<file path="src/rtl/pc_ctrl_seq.sv">
// Control sequencer for the accumulator processor.
// Walks fetch/decode/execute, handshakes with instruction memory and
// emits PC control codes (0=hold 1=load 2=+1 3=+m) plus the IR/ACC strobes.
// All outputs are combinational from the registered state, the opcode
// register and the current inputs, so the PC samples pcc on the same edge
// that advances the sequencer.
module pc_ctrl_seq #(
  parameter int TIMEOUT = 15,
  parameter int TW      = 4
) (
  input  logic       clk,
  input  logic       clr,
  input  logic       run,
  input  logic [7:0] instr,
  input  logic       mem_rdy,
  input  logic       acc_zero,
  input  logic       acc_neg,
  output logic       mem_rd,
  output logic       ir_ld,
  output logic [1:0] pcc,
  output logic [1:0] alu_op,
  output logic       acc_ld,
  output logic       halted,
  output logic       err,
  output logic [2:0] state_dbg
);

  typedef enum logic [2:0] {
    S_HALT    = 3'd0,
    S_FETCH   = 3'd1,
    S_DECODE  = 3'd2,
    S_EXEC    = 3'd3,
    S_OPFETCH = 3'd4
  } state_t;

  localparam logic [1:0] PCC_HOLD = 2'd0;
  localparam logic [1:0] PCC_LOAD = 2'd1;
  localparam logic [1:0] PCC_INC  = 2'd2;
  localparam logic [1:0] PCC_SKIP = 2'd3;

  // Last wait cycle before a memory timeout fault.
  localparam logic [TW-1:0] CNT_LAST = TW'(TIMEOUT - 1);

  state_t        state, state_nxt;
  logic [2:0]    op, op_nxt;
  logic [TW-1:0] cnt, cnt_nxt;
  logic          err_nxt;

  // Sequencer state, opcode, wait counter and sticky fault; clr aborts at once.
  always_ff @(posedge clk or negedge clr) begin
    if (!clr) begin
      state <= S_HALT;
      op    <= 3'd0;
      cnt   <= '0;
      err   <= 1'b0;
    end else begin
      state <= state_nxt;
      op    <= op_nxt;
      cnt   <= cnt_nxt;
      err   <= err_nxt;
    end
  end

  // Next-state and output decode. The wait counter defaults to zero, so it is
  // cleared on any entry into FETCH/OPFETCH and only counts while stalled there.
  always_comb begin
    state_nxt = state;
    op_nxt    = op;
    cnt_nxt   = '0;
    err_nxt   = err;
    mem_rd    = 1'b0;
    ir_ld     = 1'b0;
    pcc       = PCC_HOLD;
    alu_op    = 2'd3;
    acc_ld    = 1'b0;
    halted    = 1'b0;
    unique case (state)
      S_HALT: begin
        halted = 1'b1;
        if (run) begin
          state_nxt = S_FETCH;
          err_nxt   = 1'b0;
        end
      end
      S_FETCH: begin
        mem_rd = 1'b1;
        if (mem_rdy) begin
          ir_ld     = 1'b1;
          pcc       = PCC_INC;
          op_nxt    = instr[7:5];
          state_nxt = S_DECODE;
        end else if (cnt == CNT_LAST) begin
          state_nxt = S_HALT;
          err_nxt   = 1'b1;
        end else begin
          cnt_nxt = cnt + 1'b1;
        end
      end
      S_DECODE: begin
        case (op)
          3'b110:  state_nxt = S_OPFETCH;
          3'b111:  state_nxt = S_HALT;
          default: state_nxt = S_EXEC;
        endcase
      end
      S_EXEC: begin
        state_nxt = S_FETCH;
        case (op)
          3'b001, 3'b010, 3'b011: begin
            acc_ld = 1'b1;
            alu_op = op[1:0] - 2'd1;
          end
          3'b100:  pcc = acc_zero ? PCC_SKIP : PCC_HOLD;
          3'b101:  pcc = acc_neg  ? PCC_SKIP : PCC_HOLD;
          default: ;
        endcase
      end
      S_OPFETCH: begin
        // JMP target is on the data bus; PC loads it directly.
        mem_rd = 1'b1;
        if (mem_rdy) begin
          pcc       = PCC_LOAD;
          state_nxt = S_FETCH;
        end else if (cnt == CNT_LAST) begin
          state_nxt = S_HALT;
          err_nxt   = 1'b1;
        end else begin
          cnt_nxt = cnt + 1'b1;
        end
      end
      default: state_nxt = S_HALT;
    endcase
  end

  assign state_dbg = state;

endmodule

</file>
<file path="config.mk">
export PLATFORM = asap7
export DESIGN_NAME = pc_ctrl_seq
export DESIGN_NICKNAME = d
export VERILOG_FILES = /design/src/rtl/pc_ctrl_seq.sv
export SDC_FILE = /design/constraint.sdc
export NUM_CORES = 1
export LEC_CHECK = 0
export BUFFER_PORTS_ARGS = -buffer_cell BUFx2_ASAP7_75t_R
export CAP_MARGIN = 30
export CORE_ASPECT_RATIO = 0.8
export CORE_MARGIN = 1
export CORE_UTILIZATION = 55
export CORNER = TC
export DETAILED_ROUTE_END_ITERATION = 8
export MAX_ROUTING_LAYER = M5
export PLACE_DENSITY = 0.84
export SLEW_MARGIN = 25
export SYNTH_ARGS = -nofsm -noshare
export SYNTH_HDL_FRONTEND = slang
export SYNTH_SLANG_ARGS = --single-unit
</file>
<file path="constraint.sdc">
# times in ps, capacitances in fF
create_clock -name clk -period 283 [get_ports clk]
set_input_delay 0 -clock clk [delete_from_list [all_inputs] [get_ports clk]]
set_output_delay 0 -clock clk [all_outputs]
set_load 1 [all_outputs]
</file>
* Yosys cells after proc, flatten, opt, wreduce, memory -nomap -nowiden
Index checks and enable logic that the tools add are counted.
** Word-level totals
- Bits in registers :: 11
- Input bits :: 14
- Output and inout bits :: 12
- Word-level logic and storage cells :: 54
** Operators by class
- $add $sub $neg :: 2
- Equal/unequal tests :: 15
- Muxes and demuxes :: 27
- Reduce and logical (&&, ||, !) cells :: 6
** Operators by type and width (number)
- 3-bit == test (second input constant) :: 5
- 3-bit case mux with 5 select lines :: 1
- 3-bit by 2-bit == test with 1-bit output (second input constant) :: 4
- 3-bit 2-to-1 mux :: 4
- 4-bit 2-to-1 mux :: 3
- 1-bit 2-to-1 mux :: 10
- 2-bit 2-to-1 mux :: 5
- 3-bit by 1-bit == test with 1-bit output (second input constant) :: 2
- 2-bit case mux with 3 select lines :: 1
- 3-bit case mux with 2 select lines :: 1
- 4-bit by 1-bit adder with 4-bit output (second input constant) :: 1
- 4-bit == test (second input constant) :: 1
- 2-bit != test (second input constant) :: 2
- 2-bit case mux with 2 select lines :: 1
- 4-bit AND reduction :: 1
- 3-bit zero test :: 1
- 3-bit OR reduction :: 1
- 2-bit by 1-bit != test with 1-bit output (second input constant) :: 1
- 1-bit case mux with 2 select lines :: 1
- 2-bit AND reduction :: 1
- 2-bit nonzero test :: 1
- 2-bit OR reduction :: 1
- 2-bit by 1-bit subtractor with 2-bit output (second input constant) :: 1

* Longest topological paths before layout
Gate-level depths: netlist of the first run.
- Depth in word-level cells :: 4
- Depth in mapped cells :: 5
- Mapped depth without buffers :: 4

* Least setup slack after synthesis of the first run
OpenSTA, ideal clock, no wires.
- Path type :: register to register
- Start :: register state[0] (netlist: state_dbg[0])
- End :: register cnt[2]
- Setup time :: 18.9 ps
- Data arrival time :: 182.7 ps
- Required time :: 264.1 ps
- Path slack :: 81.4 ps
- Cell stages (with the launch flop) :: 6
- Buffers on the path :: 1
- Period minus slack after synthesis :: 201.6 ps
- Cell sequence :: DFFASRHQNx1 -> BUFx6f -> XOR2x1 -> AND2x4 -> AND2x4 -> AND3x4
** On the way
- Cells in the longest elaborated chain, start to end :: 3
- Elaborated cells on any way between the ends :: 4
- Classes of those cells :: eq/ne (2); mux (1); reduce/logical (1)
** RTL lines
- start: declaration :: line 44 : state_t state, state_nxt;
- start signal: assignment :: line 57 : state <= state_nxt;
- 3-bit == test or 3-bit by 1-bit == test with 1-bit output (tied branches) :: line 77 : unique case (state)
- 2-bit OR reduction (no source line) *
- 4-bit 2-to-1 mux *
- named net cnt_nxt[2] :: line 46 : logic [TW-1:0] cnt, cnt_nxt;
- end signal: assignment :: line 59 : cnt <= cnt_nxt;
- end: declaration :: line 46
Mark *: on every way through the listed nets, which the timed path passes. The rest lies on a longest branch.
A chain may end at the register's enable or synchronous reset.

* Final worst setup path of the first run
- Start :: register state[1] (netlist: state_dbg[1])
- End :: output port pcc[1]
** On the way
- Cells in the longest elaborated chain, start to end :: 2
- Elaborated cells on any way between the ends :: 4
- Classes of those cells :: eq/ne (3); mux (1)
** RTL lines
- 3-bit == test (tied with other cells) :: line 77
- 2-bit case mux with 3 select lines * :: line 77
- end: declaration :: line 20 : output logic [1:0] pcc,
Mark *: on every way between the ends. The rest lies on a longest branch, timed or not.

==> metrics list, run 1 <==
- Synth unique cells: 36
- In this run the power density over the cells is 19,110 nW/µm².
- Chip Height: 6.049 µm
- Between clock sinks in the finished design, the worst skew comes to 3.877 ps.
- Worst VDD drop: 7893 µV
* Main combinational cell family by area after synthesis: simple AND/OR/NAND/NOR gates
* Placer Congestion: slightly above 0.5
- The initialized floorplan defines 14 standard-cell rows.
- Critical Path Fanout Max: 7
- Critical path data arrival time: 269 ps
* Global-route wire length before repair: 350 µm
- STA classifies the critical path startpoint as a flop.
* Sequential share of the synthesized area: 0.3700
- Vias in the first global route: 815
* HPWL after detailed placement: 154.3 µm
* Clock latency on the worst-skew pair: 41 ps
- CTS tree: built
* Vias post-DR: around 840
* Average cell area after synthesis: 0.1445 µm²
* Actual slew at the worst max-slew pin: 86.60 ps
- The path class of the tightest hold or removal check is in2async.
* Depth of the CTS H-tree: 1
- The core region is approximately 19 µm².
- TNS Setup: 0 ps
- The critical path goes through BUFx3, AOI22x1, AND5x1, OR2x2, BUFx2.
- Period utilization: 0.9517
* Final global-route overflow total: 0
- Setup repair after global routing left no endpoint under its margin.
- Slowest-stage cell, CP: DFFASRHQNx1
* Worst-case setup slack after placement: roughly 62 ps
- The routed design uses 104 µm of M3 wire.
- Dividing the detail-routed wire length by the instance count gives between 1 and 1.5 µm.
- Pin count of the biggest net entering global routing: 12
- After layout, the minimum clock period comes to between 200 and 300 ps.
- Sum of buffers and inverters on the critical path: 2
* Number of nets with antenna violations after detailed routing: 0
- Slew Limit Headroom: 0.7294
* Post-route DRC: 0
- By startpoint and endpoint, the worst setup path is classified as reg2out.
- The count of endpoints failing hold in the final timing report is 0.
- Syn Std Cell Area: 11.27 µm²
* Number of nets in the final layout: 131
* Synthesized-area fraction occupied by ao, oa, aoi and oai cells: 0.1824
- The floorplan step defined a die boundary enclosing 42.71 µm².
* Count of final setup violators: 0
- # clock sinks: 11
* Diodes inserted: 0
* Number of buffers on the longest clock path: 2
- Register bit total from synthesis: 11
- Of the total synthesized cell area, the portion taken by XOR and XNOR cells is 0.05821.
- For this configuration, the core starts out at a cell density of 0.5937.
- Cell family with the largest share of critical-path delay: flip-flops
* Static Leakage: about 11 nW
- For this block, the initial DRC count from the detailed router was 9.
* Share of synthesized cell area in full adder, half adder and majority cells: 0.01164
- In the detailed route, the total length drawn on M4 is 19 µm.
- Layout Area Growth over Synthesis: 26.91%
- Max-Cap Viols: 0
- Clock root buffer master: BUFx2
- Detailed-route wire length: 210 µm
* Status: finished, final reports clean
- In the final layout, the share of cells above drive strength 1 is 0.5086.
- Yosys warning count: 1
- Across every metal layer, demand over resource in global routing totals 0.08464.
- For the worst setup path, the data required time is 283 ps.
- For this run, the slowest stage of the critical path takes 81 ps.
- Clock-pin slew on the worst setup and hold paths: 24 ps
* Core Util, Final: 0.7535
- Of the total synthesized cell area, the portion taken by AND, OR, NAND and NOR gates is 0.2561.
- STA classifies the critical path endpoint as an output port.
- Using the TritonRoute via totals, the vias-per-cell ratio works out to 5.847.
- Number of iterations in the first detailed-routing pass: 3
- Counting the buffers created by CTS gives 3.
- Synthesis handed over a netlist of 78 instances.
* Max-slew violation count: 0
* Achievable clock frequency: 3.713 GHz
- Die Wd: 7.061 µm
* M2 Routed Length: around 74 µm
* Buffers added on ports: 20
- Boundary Pins: 26
* Final setup slack of the worst path: 13.67 ps
## per-layer routing
layer,global-route usage,vias up,share of wire
M3,0.1380,54,0.50
M1,-,330,-
M7,-,-,0
M2,0.1295,441,0.35
M5,0.02503,0,0.057
M6,-,0,0
M4,0.02437,17,0.090
## cell usage after synthesis, drive strengths merged
master	number	area share
DFFASRHQN	11	0.37
INV	10	0.048
AND3	6	0.058
AO21	6	0.048
BUF	5	0.070
AND2	4	0.041
OR2	4	0.031
NAND2	3	0.028
NOR2	3	0.023
OA21	3	0.027
XOR2	3	0.044
AND4	2	0.018
AND5	2	0.021
AOI21	2	0.021
OAI21	2	0.021
OR3	2	0.016
OR4	2	0.019
AO32	1	0.010
AOI22	1	0.013
MAJ	1	0.012
OA211	1	0.010
OA31	1	0.019
OA33	1	0.013
TIEHI	1	0.0039
XNOR2	1	0.014
## per-stage QoR
stage	instances	instance area [µm²]	hold WS, ps	power, mW
floorplan	88	11.71	-21.16	0.2077
global placement	133	13.37	4.113	0.2271
detailed placement	133	13.37	4.372	0.2287
CTS	144	14.30	0.5932	0.2736
global route	144	14.30	1.384	0.2826
finish	144	14.30	0.1871	0.2733
## where the power goes
| part | leakage [nW] | internal [mW] | total [mW] | switching, mW |
|---|---|---|---|---|
| combinational | 8.24 | 0.0790 | 0.148 | 0.0689 |
| sequential | 1.76 | 0.0594 | 0.0831 | 0.0237 |
| clock | 0.512 | 0.0256 | 0.0423 | 0.0167 |
## cell type report
| cell class | count | area, µm² |
|---|---|---|
| Sequential cell | 11 | 4.170 |
| Timing Repair Buffer | 29 | 2.143 |
| Inverter | 10 | 0.5395 |
| Tie cell | 11 | 0.4811 |
| Multi-Input combinational cell | 51 | 5.730 |
| Tap cell | 28 | 0.8165 |
| Clock buffer | 4 | 0.4228 |
| Fill cell | 101 | 4.680 |
## path summary, 6_finish.rpt
kind                                     startpoint                       end  slack (ps)  depth (start not counted)
min                                             clr          cnt[2]$_DFF_PN0_         0.2                          4
max reg2reg                state_dbg[1]$_DFFE_PN0P_         op[0]$_DFFE_PN0P_          62                          3
min reg2reg                         err$_DFFE_PN0P_           err$_DFFE_PN0P_          60                          1
max                        state_dbg[1]$_DFFE_PN0P_                    pcc[1]          14                          5
min in group clk                                run           err$_DFFE_PN0P_           2                          4
max in group asynchronous                       clr  state_dbg[1]$_DFFE_PN0P_         262                          4
## worst register-to-register path: cells and delay by family (launching register included)
kind / cells / stage delay (ps)
AO/OA/AOI/OAI: 1 / 33
buffers and inverters: 1 / 38
flip-flops: 1 / 79
AND/OR/NAND/NOR: 1 / 57
## logic make-up after synthesis
group,after synthesis
other cells,1
compound gates,18
flops,11
simple gates,28
xor+xnor,4
fa+ha+maj,1
buf+inv,15
## registers in the layout (all words and copies together), names as in the netlist
signal / count
op: 3
err: 1
state_dbg: 3
cnt: 4
## cells in the final DEF, fill, tap and decap left out, types with 2 or more instances in the layout
master | netlist | routed
BUFx2 | 0 | 30
DFFASRHQNx1 | 11 | 11
TIEHIx1 | 1 | 11
INVx1 | 7 | 7
AO21x1 | 5 | 5
OR2x2 | 4 | 4
AND3x1 | 4 | 4
NOR2x1 | 3 | 3
OA21x2 | 3 | 3
INVx3 | 2 | 2
AND2x2 | 2 | 2
AND5x1 | 2 | 2
AND2x4 | 2 | 2
XOR2x2 | 2 | 2
AND4x1 | 2 | 2
OR3x1 | 2 | 2
OAI21x1 | 2 | 2
AOI21x1 | 2 | 2
NAND2x1 | 2 | 2
BUFx3 | 1 | 2
## timing repair
| action | in CTS | in global routing |
|---|---|---|
| resized for setup | 0 | 0 |
| endpoints found under the setup margin | 0 | 0 |
| hold endpoints to repair | 13 | 0 |
| setup buffers | 0 | 0 |
| hold buffers | 7 | 0 |
Note: power is estimated with default switching activity, not from simulation.
==> run 2, diff against run 1 <==
--- a/config.mk
+++ b/config.mk
@@ -13,7 +13,7 @@
 export CORNER = TC
 export DETAILED_ROUTE_END_ITERATION = 8
 export MAX_ROUTING_LAYER = M5
-export PLACE_DENSITY = 0.84
+export PLACE_DENSITY = 0.89
 export SLEW_MARGIN = 25
 export SYNTH_ARGS = -nofsm -noshare
 export SYNTH_HDL_FRONTEND = slang
==> metrics list, run 2 (synthesized netlist as in run 1, its figures left out) <==
- Dividing the detail-routed wire length by the instance count gives approximately 1.3 µm.
- Buffers inserted to repair hold after CTS numbered 7.
* TNS Setup: 0 ps
* Violations in the final reports: hold timing
* Most common cell after layout, fill and taps aside: BUFx2
- Vias in the first global route: 778
- M3 wire len: ~80 µm
* Setup fix buffers added after clock tree synthesis: 0
* Data required time at the worst endpoint: 283 ps
* Chip Height: 6.049 µm
- Of the cells placed in the final design, the portion with a size suffix greater than 1 is 0.5086.
* Post-route DRC: 0
- Routability-driven placement finished with a final weighted congestion of around 0.52.
* Leading cell types in the layout, fill and taps excluded: BUFx2, DFFASRHQNx1, TIEHIx1, INVx1, AO21x1
- CP peak stage delay: 94 ps
* Number of nets in the final layout: 131
- M2 Routed Length: 77 µm
- The analysis attributes to cell leakage a power of around 11 nW.
* Diodes inserted: 0
- Depth of the CTS H-tree: 1
* Min Clock Period, post-route: 267.1 ps
* Total routing resource utilization after global routing: 0.08187
- The critical path in this run is classified as reg2out.
* Detailed-route wire length: 190 µm
* Number of buffers on the longest clock path: 2
- Number of design-rule violations left by the first detailed-router iteration: 28
* M4 WL post-DR: 19 µm
* Kind of launch point of the worst setup path: flop
- The worst register-to-register path has a depth of 3.
- Setup violations remaining at the end of the flow were counted as 0.
- Clock-pin slew on the worst setup and hold paths: around 23 ps
- CTS tree: built
* Number of nets with antenna violations after detailed routing: 0
* Worst setup skew after layout: 3.182 ps
- The signal on the critical path passes through INVx4, AOI22x1, AND5x1, OR2x2, BUFx2.
* RR Endpoint: op[0]$_DFFE_PN0P_
- The root buffer cell chosen for the clock tree is BUFx2.
* Period utilization: 0.9439
* Boundary Pins: 26
* Total die area: 42.71 µm²
* Worst VDD drop: 6449 µV
- Counting the buffers created by CTS gives 3.
* Max-Cap Viols: 0
- Dpl cell area: roughly 13 µm²
* Count of endpoints failing hold in the final timing report: 4
- Global-route wire length before repair: 330 µm
- Sum of buffers and inverters on the critical path: 2
- # clock sinks: 11
- STA classifies the critical path endpoint as an output port.
* Slowest-stage cell, CP: DFFASRHQNx1
* Max-slew violation count: 0
- Layout Area Growth over Synthesis: 26.91%
* Critical Path Fanout Max: 8
- The startpoint identified for the worst register-to-register timing path is state_dbg[0]$_DFFE_PN0P_.
- Core footprint: 18.98 µm²
* Resize count post-CTS: 0
- Status: finished with violations
* Hold Worst Slack: -0.2064 ps
- Headroom to the max-slew limit came out at 0.7328.
- Among cell families on the critical path, the largest total delay comes from flip-flops.
- Largest Register: cnt
- The worst register-to-register path has a setup slack of 62 ps.
* Clock latency on the worst-skew pair: 41 ps
* Critical path data arrival time: 267 ps
- After floorplanning, the core was divided into 14 placement rows.
* Final global-route overflow total: 0
- Number of iterations in the first detailed-routing pass: 2
- Pwr per Cell Area: between 15,000 and 20,000 nW/µm²
* Buffers added on ports: 20
- Once detailed placement completed, the half-perimeter wirelength came to 154.5 µm.
* Max FFs per register: 4
* Pin count of the biggest net entering global routing: 12
- From left edge to right edge, the die measures 7.061 µm.
* Achievable clock frequency: 3.744 GHz
- Vias post-DR: 823
- Total of fill cells in the finished design: 103
* RSZ-0062 raised after global routing: no
- DR vias/cell: 5.715
* Actual slew at the worst max-slew pin: around 86 ps
- The finished cells cover 14.30 µm².
- The initial utilization of the core area, before any placement, comes to 0.5937.
- Hold Crit Class: in2async
-- run 2: how the worst max path moves through the flow --
| stage | startpoint | to | slack (ps) | depth (start not counted) |
|---|---|---|---|---|
| final | state_dbg[2]$_DFFE_PN0P_ | pcc[1] | 16 | 5 |
| after global routing | state_dbg[2]$_DFFE_PN0P_ | pcc[1] | 3 | 5 |
| after CTS | state_dbg[2]$_DFFE_PN0P_ | pcc[1] | 14 | 5 |
| after detailed placement | state_dbg[1]$_DFFE_PN0P_ | pcc[1] | 64 | 5 |
| after global placement | state_dbg[2]$_DFFE_PN0P_ | pcc[1] | 65 | 5 |
| after floorplan | state_dbg[0]$_DFFE_PN0P_ | cnt[2]$_DFF_PN0_ | 81 | 5 |
-- run 2: metrics by stage --
step | util | power, mW | setup slack [ps] | instances | hold slack (ps)
2_1_floorplan | - | 0.2077 | 81.37 | 88 | -21.16
3_3_place_gp | 0.7043 | 0.2264 | 65.18 | 133 | 3.918
3_5_place_dp | 0.7043 | 0.2289 | 64.28 | 133 | 4.348
4_1_cts | 0.7535 | 0.2725 | 14.43 | 144 | 0.05921
5_1_grt | 0.7535 | 0.2821 | 3.379 | 144 | 0.2636
6_report | 0.7535 | 0.2709 | 15.87 | 144 | -0.2064
-- run 2: cell type report --
cell class                      instances  area [µm²]  area share
Multi-Input combinational cell         51       5.730      0.4006
Sequential cell                        11       4.170      0.2915
Timing Repair Buffer                   29       2.143      0.1498
Tap cell                               28      0.8165     0.05708
Inverter                               10      0.5395     0.03772
Tie cell                               11      0.4811     0.03364
Clock buffer                            4      0.4228     0.02956
-- run 2: metal layers --
metal,part of all wire,vias up,global-route usage
M1,-,329,-
M4,0.10,14,0.02339
M2,0.41,416,0.1417
M7,0,-,-
M5,0.068,0,0.04171
M6,0,0,-
M3,0.42,64,0.1060
-- run 2: report_power, final --
| group | total, mW | switching [mW] | internal [mW] |
|---|---|---|---|
| Combinational | 0.143 | 0.0640 | 0.0790 |
| Clock | 0.0422 | 0.0166 | 0.0256 |
| Sequential | 0.0857 | 0.0263 | 0.0594 |
| Total | 0.271 | 0.107 | 0.164 |
-- run 2: worst min-delay path, delay by kind of cell --
| kind | cells | cell delay [ps] |
|---|---|---|
| buffers and inverters | 4 | 75 |
==> run 3, diff against run 2 <==
--- a/config.mk
+++ b/config.mk
@@ -11,7 +11,9 @@
 export CORE_MARGIN = 1
 export CORE_UTILIZATION = 55
 export CORNER = TC
+export CTS_CLUSTER_SIZE = 8
 export DETAILED_ROUTE_END_ITERATION = 8
+export GPL_TIMING_DRIVEN = 0
 export MAX_ROUTING_LAYER = M5
 export PLACE_DENSITY = 0.89
 export SLEW_MARGIN = 25
==> metrics list, run 3 (synthesized netlist as in run 1, its figures left out) <==
- Status: finished, final reports clean
* Pin count of the biggest net entering global routing: 12
* Leading cell types in the layout, fill and taps excluded: BUFx2, DFFASRHQNx1, TIEHIx1, INVx1, AO21x1
* Drt wl/cell: 1.369 µm
- DR vias/cell: ~5.8
- For this run, the slowest stage of the critical path takes 69 ps.
- Core Util, Final: 0.7934
- Excluding fillers, the count of instances in the completed layout stands at 149.
* Max-slew violation count: 0
- Min Clock Period, post-route: 250.0 ps
* Global-route wire length before repair: 345 µm
* Clock-pin slew on the worst setup and hold paths: 24 ps
- Clock root buffer master: BUFx2
- For the final database, setup skew stands at 3.535 ps.
- Cell-by-cell trace of the critical path: BUFx12f, INVx4, AOI22x1, AND5x1, OR2x2, BUFx2
- Critical Path Fanout Max: 8
* Static Leakage: approximately 12 nW
* Boundary Pins: 26
* Total die area: between 40 and 50 µm²
- Core footprint: 18.98 µm²
- In this run the tool buffered the top-level ports with 20 buffer cells.
- Period utilization: 0.8835
- Power spread over the standard cell area amounts to between 15,000 and 20,000 nW/µm².
- Setup repair after global routing left no endpoint under its margin.
- Headroom to the max-slew limit came out at 0.8180.
* M4 Track Usage GR: 0.02144
- The count of endpoints failing hold in the final timing report was 0.
- Max FFs per register: 4
- Setup crit end kind: output port
* Worst Path Class, Setup: reg2out
- Most common cell after layout, fill and taps aside: BUFx2
- GR Util M3: 0.1154
* Rows: 14
- For the pin with the worst max-slew slack, the measured transition is 58.23 ps.
- Worst VDD drop: about 9400 µV
- The clock passes through at most 2 buffers.
* Depth of the CTS H-tree: 1
- Ranked by flip-flop count, first place goes to cnt.
* Slowest-stage cell, CP: DFFASRHQNx1
- Critical path data arrival time: 250 ps
* Chip Height: 6.049 µm
- The final route contains between 800 and 900 vias.
- For this run, the top clock speed supported by timing is between 3 and 4 GHz.
* Sum of buffers and inverters on the critical path: 3
* Starting density of the core: 0.5937
- Fraction of final layout cells sized beyond drive strength 1: 0.5289
* Dpl cells: 136
- Once detailed placement completed, the half-perimeter wirelength came to 157.6 µm.
- M2 is the most crowded layer.
- The number of antenna diodes in the final layout is 0.
- After routing, the total negative slack on setup checks comes to 0 ps.
- The number of gates resized after CTS was 0.
- Die Wd: 7.061 µm
- Before antenna repair, the detailed router went through 3 iterations.
- Number of design-rule violations left by the first detailed-router iteration: 9
- Clock latency on the worst-skew pair: 42 ps
* M2 Usage GRT: 0.1436
- For this run, the total global-route usage over all layers was measured as 0.08280.
- The final layout contains ~140 nets.
- Placer Congestion: 0.5159
- Post-route DRC: 0
- Clock tree synthesis inserted a total of 3 buffers.
- CTS tree: built
- Setup violations remaining at the end of the flow were counted as 0.
- The min-delay analysis places its worst path in the category in2reg.
- Max-Cap Viols: 0
- Counting every sink on the clock net gives 11.
- STA puts the critical path data required time at between 200 and 300 ps.
- The worst setup path is launched from a flop.
* Vias in the first global route: 800
* Final global-route overflow total: 0
- In this run the remaining antenna-violating nets after routing total 0.
- Layout Area Growth over Synthesis: 33.64%
* Cell family with the largest share of critical-path delay: flip-flops
- Total chip power: around 0.28 mW
- Summed over all layers, the routed wires come to 204 µm.
- Buffers added to address setup during post-CTS repair amount to 0.
==> run 3: changes by cell type in the layout (fill, tap and decap cells not counted) <==
cell	delta
BUFx12f	+1
BUFx2	+2
BUFx3	-1
BUFx6f	+3
==> run 3: final timing paths <==
check / cells after the start / start / slack [ps] / to
max reg2reg: 4 / cnt[0]$_DFF_PN0_ / 70 / state_dbg[0]$_DFFE_PN0P_
max: 6 / state_dbg[2]$_DFFE_PN0P_ / 33 / pcc[1]
min: 3 / instr[5] / 5 / op[0]$_DFFE_PN0P_
min reg2reg: 1 / err$_DFFE_PN0P_ / 61 / err$_DFFE_PN0P_
min in group asynchronous: 5 / clr / 17 / cnt[2]$_DFF_PN0_
max in group asynchronous: 5 / clr / 245 / op[0]$_DFFE_PN0P_
==> run 3: metal layers <==
layer	up-vias	part of all wire	wire (µm)
M2	459	0.39	80
M6	0	0	0
M4	12	0.098	20
M3	52	0.45	91
M1	339	-	-
M5	0	0.054	11
M7	-	0	0
==> run 3: timing repair <==
item	4_1_cts	5_1_grt
hold buffers	7	2
endpoints found under the setup margin	0	0
endpoints found under the hold margin	13	2
==> run 3: worst min-delay path, cell delays in order <==
cell and delay, ps:
BUFx2 13, OR4x1 14, OA21x2 17
==> run 3: layout make-up <==
type | count | area (µm²)
multi-input cells | 51 | 5.730
inverters | 10 | 0.5395
tie cells | 11 | 0.4811
plain buffers | 5 | 0.7873
repair buffers | 29 | 2.114
clock buffers | 4 | 0.4228
flip-flops and latches | 11 | 4.170
well taps | 28 | 0.8165
fillers | 99 | 3.922
==> run 3: through the flow <==
stage,setup WS [ps],cell area (µm²),hold WS (ps)
after global placement,78.31,13.98,3.878
after detailed placement,75.58,13.98,4.254
after CTS,32.92,14.92,0.2265
final,32.96,15.06,4.911
after floorplan,81.37,11.71,-21.16
after global routing,22.01,15.06,3.191
==> run 3: report_power, final <==
part / internal [mW] / switching, mW
registers: 0.0593 / 0.0163
clock network: 0.0256 / 0.0168
logic: 0.0900 / 0.0769
total: 0.175 / 0.110
